[config.mk]
export PLATFORM = asap7
export DESIGN_NAME = serial_frame_extractor
export DESIGN_NICKNAME = d
export VERILOG_FILES = /design/src/rtl/sfe_pkg.sv /design/src/rtl/frame_counter.sv /design/src/rtl/serial_frame_extractor.sv
export SDC_FILE = /design/constraint.sdc
export NUM_CORES = 1
export LEC_CHECK = 0
export BUFFER_PORTS_ARGS = -buffer_cell BUFx2_ASAP7_75t_R
export CORE_UTILIZATION = 53
export CORNER = WC
export DETAILED_ROUTE_END_ITERATION = 10
export GPL_TIMING_DRIVEN = 0
export PLACE_DENSITY = 0.83
export REMOVE_ABC_BUFFERS = 1
export SYNTH_ARGS = -nofsm -noshare
export SYNTH_HDL_FRONTEND = slang
export SYNTH_SLANG_ARGS = --single-unit
[constraint.sdc]
# times in ps, capacitances in fF
create_clock -name clk -period 665 [get_ports clk]
set_input_delay 199.5 -clock clk [delete_from_list [all_inputs] [get_ports clk]]
set_output_delay 199.5 -clock clk [all_outputs]
set_load 5 [all_outputs]
[src/rtl/sfe_pkg.sv]
// Shared definitions for the serial frame extractor: FSM state encoding and
// default header/length parameters.
package sfe_pkg;

  typedef enum logic [1:0] {
    StSearch = 2'd0,
    StLen    = 2'd1,
    StData   = 2'd2
  } sfe_state_e;

  localparam int unsigned SfePatW    = 4;
  localparam logic [3:0]  SfePattern = 4'b1101;
  localparam int unsigned SfeLenW    = 4;

endpackage

[src/rtl/frame_counter.sv]
// Payload down-counter: loads the frame length and counts delivered bits down,
// saturating at zero.
module frame_counter #(
  parameter int unsigned LEN_W = 4
) (
  input  logic             clk,
  input  logic             rst,
  input  logic             clk_en,
  input  logic             load,
  input  logic [LEN_W-1:0] load_val,
  input  logic             dec,
  output logic [LEN_W-1:0] cnt,
  output logic             is_one
);

  logic [LEN_W-1:0] cnt_q, cnt_d;

  always_comb begin
    cnt_d = cnt_q;
    if (clk_en) begin
      if (load) begin
        cnt_d = load_val;
      end else if (dec && (cnt_q != '0)) begin
        cnt_d = cnt_q - LEN_W'(1);
      end
    end
  end

  always_ff @(posedge clk or posedge rst) begin
    if (rst) begin
      cnt_q <= '0;
    end else begin
      cnt_q <= cnt_d;
    end
  end

  assign cnt    = cnt_q;
  assign is_one = (cnt_q == LEN_W'(1));

endmodule

[src/rtl/serial_frame_extractor.sv]
// Serial frame extractor: hunts for a header pattern, reads a length field,
// then forwards that many payload bits with a per-bit valid strobe.
module serial_frame_extractor
  import sfe_pkg::*;
#(
  parameter int unsigned      PAT_W   = SfePatW,
  parameter logic [PAT_W-1:0] PATTERN = PAT_W'(SfePattern),
  parameter int unsigned      LEN_W   = SfeLenW
) (
  input  logic             clk,
  input  logic             rst,
  input  logic             clk_en,
  input  logic             ser_in,
  output logic             ser_out,
  output logic             ser_out_valid,
  output logic [LEN_W-1:0] cnt_out,
  output logic             frame_done,
  output logic             busy
);

  localparam int unsigned HistW   = PAT_W - 1;
  localparam int unsigned BitCntW = (LEN_W > 1) ? $clog2(LEN_W) : 1;

  sfe_state_e         state_q, state_d;
  logic [HistW-1:0]   hist_q, hist_d;
  logic [LEN_W-1:0]   len_q, len_d;
  logic [LEN_W-1:0]   len_shift;
  logic [BitCntW-1:0] bit_cnt_q, bit_cnt_d;
  logic               frame_done_q, frame_done_d;
  logic               hdr_hit;
  logic               cnt_load;
  logic               cnt_dec;
  logic [LEN_W-1:0]   cnt;
  logic               cnt_is_one;

  assign hdr_hit   = ({hist_q, ser_in} == PATTERN);
  assign len_shift = (len_q << 1) | LEN_W'(ser_in);

  always_comb begin
    state_d       = state_q;
    hist_d        = hist_q;
    len_d         = len_q;
    bit_cnt_d     = bit_cnt_q;
    frame_done_d  = 1'b0;
    cnt_load      = 1'b0;
    cnt_dec       = 1'b0;
    ser_out_valid = 1'b0;
    if (clk_en) begin
      unique case (state_q)
        StSearch: begin
          if (hdr_hit) begin
            state_d   = StLen;
            bit_cnt_d = '0;
            // History stays frozen outside SEARCH, so clearing here empties it on return.
            hist_d    = '0;
          end else begin
            hist_d = (hist_q << 1) | HistW'(ser_in);
          end
        end
        StLen: begin
          len_d = len_shift;
          if (bit_cnt_q == BitCntW'(LEN_W - 1)) begin
            bit_cnt_d = '0;
            if (len_shift == '0) begin
              state_d      = StSearch;
              frame_done_d = 1'b1;
            end else begin
              state_d  = StData;
              cnt_load = 1'b1;
            end
          end else begin
            bit_cnt_d = bit_cnt_q + BitCntW'(1);
          end
        end
        StData: begin
          ser_out_valid = 1'b1;
          cnt_dec       = 1'b1;
          if (cnt_is_one) begin
            state_d      = StSearch;
            frame_done_d = 1'b1;
          end
        end
        default: begin
          state_d = StSearch;
          hist_d  = '0;
        end
      endcase
    end
  end

  always_ff @(posedge clk or posedge rst) begin
    if (rst) begin
      state_q      <= StSearch;
      hist_q       <= '0;
      len_q        <= '0;
      bit_cnt_q    <= '0;
      frame_done_q <= 1'b0;
    end else begin
      state_q      <= state_d;
      hist_q       <= hist_d;
      len_q        <= len_d;
      bit_cnt_q    <= bit_cnt_d;
      frame_done_q <= frame_done_d;
    end
  end

  frame_counter #(
    .LEN_W(LEN_W)
  ) u_frame_counter (
    .clk     (clk),
    .rst     (rst),
    .clk_en  (clk_en),
    .load    (cnt_load),
    .load_val(len_shift),
    .dec     (cnt_dec),
    .cnt     (cnt),
    .is_one  (cnt_is_one)
  );

  assign ser_out    = ser_in;
  assign cnt_out    = (state_q == StData) ? cnt : '0;
  assign frame_done = frame_done_q;
  assign busy       = (state_q == StLen) || (state_q == StData);

endmodule

# Word level (Yosys, flattened, before mapping)
# Index checks and enable logic that the tools add are counted.
# totals
regBits	15
in_bits	4
out_inout_bits	8
wordCells	56
# op_classes
addsub	2
n_eq_ne	8
muxes	24
n_bitwise	3
n_reduce_logical	13
# ops
op	n
$mux 2	6
$mux 4	3
$mux 1	10
$ne 2x2->1 const B	3
$pmux 2 s3	1
$pmux 3 s2	1
$reduce_and 2->1	3
$eq 2x2->1 const B	2
$eq 4x1->1 const B	1
$eq 4x4->1 const B	1
$logic_not 4->1	1
$or 4x1->4	1
$pmux 2 s2	1
$reduce_and 4->1	1
$reduce_bool 2->1	2
$reduce_bool 4->1	1
$sub 4x1->4 const B	1
$mux 3	1
$or 3x1->3	1
$reduce_and 3->1	1
$add 2x1->2 const B	1
$eq 2x1->1 const B	1
$logic_not 2->1	1
$pmux 1 s2	1
other kinds (4)	4

# Longest topological paths before layout
# Gate-level depths: netlist of run 1.
# depth
word_depth	8
ltp_mapped	6
depth_no_buf	4

# Hierarchy
# Synthesis of run 1 repeated with hierarchy kept, for this count alone.
# hier_totals
cells_unflattened	113
hier_area_um2	14.113
# modules_own_cells
module	instances	cells_per_inst	area_each_um2	seq_area_each_um2
serial_frame_extractor	1	77	9.667	4.170
frame_counter	1	36	4.447	1.516

# Least setup slack after synthesis of run 1
# No wires, ideal clock.
# synth_path
path_kind	input -> output
startpoint	input clk_en
endpoint	output ser_out_valid
t_arrival_ps	288.7
required_time_ps	465.5
slack_ps	176.8
cell_stages	2
n_path_buf	1
path_cell_list	BUFx4f -> AND3x2
# synth_between
elab_chain_cells	1
# synth_rtl
element	line_no	text
start: declaration	serial_frame_extractor.sv:12	input logic clk_en,
$mux 1	serial_frame_extractor.sv:48	if (clk_en) begin
end: declaration	serial_frame_extractor.sv:15	output logic ser_out_valid,
# No other way between the ends.

# Worst setup path in the final report of run 1
# layout_path
startpoint	register state_q[1]
endpoint	output cnt_out[2]
# layout_between
elab_chain_cells	2
# layout_rtl
element	line_no	text
start: declaration	serial_frame_extractor.sv:24	sfe_state_e state_q, state_d;
start signal: assignment	serial_frame_extractor.sv:93	state_q <= StSearch;
start signal: assignment	serial_frame_extractor.sv:99	state_q <= state_d;
$eq 2x2->1	serial_frame_extractor.sv:121	assign cnt_out = (state_q == StData) ? cnt : '0;
$mux 4	serial_frame_extractor.sv:121	
end: declaration	serial_frame_extractor.sv:16	output logic [LEN_W-1:0] cnt_out,
# No other way between the ends.

==> impl_metrics.env, run 1 <==
export IMPL_status="completed"
export IMPL_path_cells="INVx8, NAND2x1, NOR2x1, BUFx2"
export IMPL_rows=18
export IMPL_cp_end_kind="primary output"
export IMPL_overflow=0
export IMPL_crit_end="cnt_out[2]"
export IMPL_grt_use_m2_pct=13.4
export IMPL_period_needed_ps=574
export IMPL_fmax_mhz=1740
export IMPL_htree_levels=1
export IMPL_pin_count=12
export IMPL_period_share_pct=86.3
export IMPL_clk_pin_slew_ps=38
export IMPL_final_nets=127
export IMPL_syn_area_um2=14.0
export IMPL_finalWorstSetupSlack_ps=91.1
export IMPL_skew_ps=5.27
export IMPL_grt_pass1_wl_um=393
export IMPL_clk_latency_ps=63
export IMPL_avgViaCountPerCell=5.87
export IMPL_drt_total_wl_um=224
export IMPL_cts_resized=0
export IMPL_global_route_usage_m3_pct=12.1
export IMPL_switching_share_pct=42.0
export IMPL_tightest_slew_ps=193
export IMPL_place_ws_ps=113
export IMPL_slew_violations=0
export IMPL_numCtsBuffers=3
export IMPL_cellPowerDensity_nw_per_um2=7310
export IMPL_areaGrowthSynthToFinish_pct=13.8
export IMPL_p_comb_share_pct=50.0
export IMPL_grtUsageTotal_pct=6.09
export IMPL_r2r_cells=4
export IMPL_numPortBuffers=11
export IMPL_dp_hpwl_um=176
export IMPL_postCtsSetupBuffers=0
export IMPL_clock_sinks=15
export IMPL_hp_class="reg -> reg"
export IMPL_cts_tree="built"
export IMPL_relSlewSlack_pct=39.7
export IMPL_clk_path_buf_depth=2
export IMPL_pwr_share_clk_pct=9.4
export IMPL_rsz0062_at_grt="false"
export IMPL_netlist_cell_type_count=32
export IMPL_die_w_um=7.14
export IMPL_routedWlPerCell_um=1.42
export IMPL_reg2reg_slack_ps=257
export IMPL_cp_startpoint="state_q[1]"
export IMPL_avgSynthCellArea_um2=0.138
export IMPL_worst_path_max_delay_cell="DFFASRHQNx1"
export IMPL_routabilityCongestion=0.466
export IMPL_cap_violations=0
export IMPL_crit_type="reg -> out"
export IMPL_r2r_start="state_q[1]"
export IMPL_initial_core_util_pct=56.7
export IMPL_setup_tns_ps=0
export IMPL_synthCells=101
export IMPL_grt_use_m4_pct=1.82
export IMPL_internal_power_mw=0.0673
export IMPL_die_area_um2=50.9
export IMPL_setup_violations=0
export IMPL_cts_root_buf="BUFx2"
export IMPL_postRouteAntennaNets=0
export IMPL_num_vias=928
export IMPL_post_route_drc_count=0
export IMPL_crit_arrival_ps=374
export IMPL_ir_drop_v=0.00355
export IMPL_fp_dieH_um=7.14
export IMPL_drive_above_1_share_pct=31.1
export IMPL_hold_viol=0
export IMPL_crit_reg2reg_capture="u_frame_counter.cnt[2]"
export IMPL_yosys_warnings=1
export IMPL_p_leak_nw=148
export IMPL_cp_max_fo=10
export IMPL_seq_power_share_pct=40.6
export IMPL_ys_seq_elements=15
export IMPL_drt_iter0_drc=25
export IMPL_drtPass1Iterations=2
export IMPL_antenna_cells=0
export IMPL_power_switching_mw=0.0488
export IMPL_grt_busiest_layer="M2"
export IMPL_grt_pass1_vias=856
export IMPL_max_stage_delay_ps=168
export IMPL_cp_required_ps=466
export IMPL_coreArea_um2=24.7
export IMPL_grt_max_degree=16
export IMPL_cp_start_kind="flip-flop"
export IMPL_hold_buffers=0
export IMPL_yosysSeqAreaShare_pct=40.7
export IMPL_min_from="bit_cnt_q[1]"
-- layout make-up --
class	count	area, um^2
sequential	15	5.69
tie	15	0.656
clock buffer	4	0.292
fill	137	8.76
multi-input combinational	61	6.59
timing repair buffer	11	0.802
tap	36	1.05
inverter	16	0.831
-- synth_stat cells --
cell	number	share of area (%)
AND2x2	4	2.5
AND3x1	7	4.4
AND3x2	1	0.73
AND4x2	3	2.5
AND5x1	1	0.83
AO21x1	7	4.4
AO31x2	1	1.7
AO32x1	4	3.3
AOI21x1	1	0.83
AOI22x1	1	1.0
BUFx12f	1	1.9
BUFx2	5	2.6
BUFx3	1	0.63
BUFx4f	1	0.83
DFFASRHQNx1	15	41
INVx1	14	4.4
INVx3	1	0.52
INVx8	1	1.0
NAND2x1	6	3.8
NAND3x1	1	1.1
NOR2x1	5	3.1
NOR3x1	1	1.1
OA211x2	1	0.83
OA21x2	5	3.6
OA31x2	2	3.1
OAI21x1	2	1.7
OR2x2	1	0.63
OR2x6	1	1.3
OR3x1	4	2.5
OR5x2	1	0.94
TIEHIx1	1	0.31
XOR2x2	1	1.1
-- state kept, by name (all words and copies together), names as in the netlist --
| signal | count |
|---|---|
| bit_cnt_q | 2 |
| frame_done | 1 |
| hist_q | 3 |
| len_q | 3 |
| state_q | 2 |
| u_frame_counter.cnt | 4 |
-- logic make-up after synthesis --
group                  share of synthesized area [%]
buffers and inverters                           11.9
other                                          0.313
AND/OR/NAND/NOR                                 25.4
XOR/XNOR                                        1.15
AO/OA/AOI/OAI                                   20.5
flip-flops                                      40.7
-- how the worst min path moves through the flow --
| stage | to | slack (ps) | cells past startpoint |
|---|---|---|---|
| 4_1_cts | bit_cnt_q[1] | 95 | 1 |
| 3_5_place_dp | bit_cnt_q[1] | 97 | 1 |
| 6_report | bit_cnt_q[1] | 97 | 1 |
| 5_1_grt | bit_cnt_q[1] | 98 | 1 |
| 3_3_place_gp | bit_cnt_q[1] | 94 | 1 |
| 2_1_floorplan | bit_cnt_q[1] | 90 | 1 |
-- worst max-delay path, delay by kind of cell, from the launching register on --
family / cells / cell delay, ps
flops: 1 / 168
buf+inv: 2 / 80
simple gates: 2 / 62
-- power groups by stage --
stage / logic [mW] / clock network [mW] / registers (mW)
2_1_floorplan: 0.0495 / 0 / 0.0460
3_3_place_gp: 0.0564 / 0 / 0.0475
3_5_place_dp: 0.0578 / 0 / 0.0477
4_1_cts: 0.0581 / 0.0113 / 0.0470
5_1_grt: 0.0609 / 0.0119 / 0.0480
6_report: 0.0581 / 0.0109 / 0.0472
-- placed cells by master, fill, tap and decap left out, types with 2 or more instances in the layout --
| master | n |
|---|---|
| TIEHIx1 | 15 |
| OA31x2 | 2 |
| AO32x1 | 4 |
| OAI21x1 | 2 |
| NAND2x1 | 6 |
| AND4x2 | 3 |
| INVx1 | 14 |
| OR3x1 | 4 |
| AO21x1 | 7 |
| OA21x2 | 5 |
| NOR2x1 | 5 |
| AND3x1 | 7 |
| DFFASRHQNx1 | 15 |
| AND2x2 | 4 |
| BUFx2 | 15 |
-- per-layer routing --
layer / routed length (um) / share of wire, % / vias up
M7: 0 / 0 / -
M6: 0 / 0 / 0
M5: 7 / 3.1 / 0
M4: 20 / 8.9 / 8
M3: 111 / 50 / 56
M2: 85 / 38 / 497
M1: - / - / 367
-- metrics by stage --
step | util (%) | hold WS (ps) | power [mW] | cell area, um^2 | std cells
final | 64.5 | 97.3 | 0.116 | 15.9 | 158
after global routing | 64.5 | 98.4 | 0.121 | 15.9 | 158
after CTS | 64.5 | 95.3 | 0.116 | 15.9 | 158
after detailed placement | 63.3 | 96.5 | 0.105 | 15.6 | 154
after global placement | 63.3 | 93.9 | 0.104 | 15.6 | 154
after floorplan | - | 90.0 | 0.0955 | 13.8 | 107
(Power assumes the default switching activity.)
==> run 2: changes to the inputs <==
--- a/config.mk
+++ b/config.mk
@@ -10,7 +10,7 @@
 export CORNER = WC
 export DETAILED_ROUTE_END_ITERATION = 10
 export GPL_TIMING_DRIVEN = 0
-export PLACE_DENSITY = 0.83
+export PLACE_DENSITY = 0.75
 export REMOVE_ABC_BUFFERS = 1
 export SYNTH_ARGS = -nofsm -noshare
 export SYNTH_HDL_FRONTEND = slang
==> run 2 against run 1 <==
Clock-buffer cell count unchanged. Global-route usage decreased by 0.086 points. Critical path depth unchanged. Final area stayed put. Clock skew increased by 0.77 ps. First-iteration DRC count is 40% lower. Sequential power about the same. Cell count unchanged. Power hardly changed. Sequential share of layout area did not move. Register-to-register slack worse by 5 ps. Combinational power shrank 0.7%. Critical path type unchanged. Largest power group unchanged.
==> impl_metrics.env, run 2 (synthesis gave the netlist of run 1 again) <==
export IMPL_cts_root_buf="BUFx2"
export IMPL_crit_type="reg -> out"
export IMPL_routedWlPerCell_um=1.48
export IMPL_grtUsageTotal_pct=6.00
export IMPL_clock_sinks=15
export IMPL_status="completed"
export IMPL_overflow=0
export IMPL_skew_ps=6.04
export IMPL_postRouteAntennaNets=0
export IMPL_postCtsSetupBuffers=0
export IMPL_p_leak_nw=148
export IMPL_hold_buffers=0
export IMPL_drt_total_wl_um=234
export IMPL_clk_latency_ps=64
export IMPL_cp_max_fo=10
export IMPL_fin_hold_ws_ps=97.1
export IMPL_largest_reg_flops=4
export IMPL_hold_viol=0
export IMPL_die_w_um=7.14
export IMPL_seqCellArea_um2=5.69
export IMPL_numPortBuffers=11
export IMPL_relSlewSlack_pct=37.7
export IMPL_r2r_start="state_q[1]"
export IMPL_antenna_cells=0
export IMPL_numCtsBuffers=3
export IMPL_cap_violations=0
export IMPL_holdPathStages=1
export IMPL_fmax_mhz=1720
export IMPL_cts_resized=0
export IMPL_coreArea_um2=24.7
export IMPL_period_needed_ps=583
export IMPL_tightest_slew_ps=199
export IMPL_htree_levels=1
export IMPL_rows=18
export IMPL_grt_use_m4_pct=1.65
export IMPL_cp_required_ps=466
export IMPL_grt_pass1_vias=901
export IMPL_avgViaCountPerCell=5.96
export IMPL_cp_start_kind="flip-flop"
export IMPL_final_nets=127
export IMPL_global_route_usage_m3_pct=12.5
export IMPL_grt_busiest_layer="M2"
export IMPL_initial_core_util_pct=56.7
export IMPL_areaGrowthSynthToFinish_pct=13.8
export IMPL_ir_drop_v=0.00335
export IMPL_cts_tree="built"
export IMPL_cellPowerDensity_nw_per_um2=7310
export IMPL_grt_pass1_wl_um=387
export IMPL_drt_iter0_drc=15
export IMPL_fillers=151
export IMPL_slew_violations=0
export IMPL_setup_violations=0
export IMPL_final_cell_mix="15 x DFFASRHQNx1, 15 x TIEHIx1, 15 x BUFx2, 14 x INVx1"
export IMPL_multi_input_area_um2=6.59
export IMPL_num_vias=941
export IMPL_grt_max_degree=16
export IMPL_fp_dieH_um=7.14
export IMPL_crit_arrival_ps=383
export IMPL_routabilityCongestion=0.468
export IMPL_clk_path_buf_depth=2
export IMPL_clk_pin_slew_ps=38
export IMPL_drtPass1Iterations=2
export IMPL_die_area_um2=50.9
export IMPL_r2r_cells=4
export IMPL_pin_count=12
export IMPL_min_from="bit_cnt_q[1]"
export IMPL_cp_startpoint="state_q[1]"
export IMPL_hp_class="reg -> reg"
export IMPL_period_share_pct=87.6
export IMPL_cp_end_kind="primary output"
export IMPL_drive_above_1_share_pct=31.1
export IMPL_rsz0062_at_grt="false"
export IMPL_setup_tns_ps=0
export IMPL_dp_hpwl_um=172
export IMPL_post_route_drc_count=0
export IMPL_grt_use_m2_pct=12.9
-- run 2: cell counts in the layout (fill, tap and decap cells not counted) --
No cell type changed its count.
-- run 2: stage by stage --
| step | worst slack, ps | util (%) | total power [mW] | cell area (um^2) | cells |
|---|---|---|---|---|---|
| after floorplan | 201 | - | 0.0955 | 13.8 | 107 |
| after global placement | 115 | 63.3 | 0.104 | 15.6 | 154 |
| after global routing | 64.5 | 64.5 | 0.121 | 15.9 | 158 |
| after detailed placement | 113 | 63.3 | 0.105 | 15.6 | 154 |
| final | 82.5 | 64.5 | 0.116 | 15.9 | 158 |
| after CTS | 78.6 | 64.5 | 0.117 | 15.9 | 158 |
-- run 2: worst max-delay path, stage by stage (launching register included) --
cell	delay, ps
DFFASRHQNx1	173
INVx8	35
NAND2x1	39
NOR2x1	25
BUFx2	47
-- run 2: where the power goes --
group          internal (mW)  total, mW  switching, mW
registers             0.0336     0.0474         0.0138
clock network        0.00475     0.0112        0.00640
logic                 0.0290     0.0577         0.0286
-- run 2: area by class of cell --
cell class                      instances  area share, %
Timing Repair Buffer                   11           5.04
Tie cell                               15           4.12
Multi-Input combinational cell         61           41.4
Tap cell                               36           6.60
Clock buffer                            4           1.83
Inverter                               16           5.22
Sequential cell                        15           35.7
-- run 2: per-layer routing --
metal  routed length [um]  vias to the layer above
M7                      0                        -
M5                      6                        0
M6                      0                        0
M3                    118                       41
M2                     95                      526
M1                      -                      367
M4                     14                        7
-- run 2: final timing paths --
check | end | slack [ps]
worst max-delay path | cnt_out[2] | 82
worst min-delay path | bit_cnt_q[1] | 97
worst max register to register | u_frame_counter.cnt[2] | 252
worst min register to register | bit_cnt_q[1] | 97
max in group asynchronous | state_q[0] | 440
min in group asynchronous | len_q[0] | 177
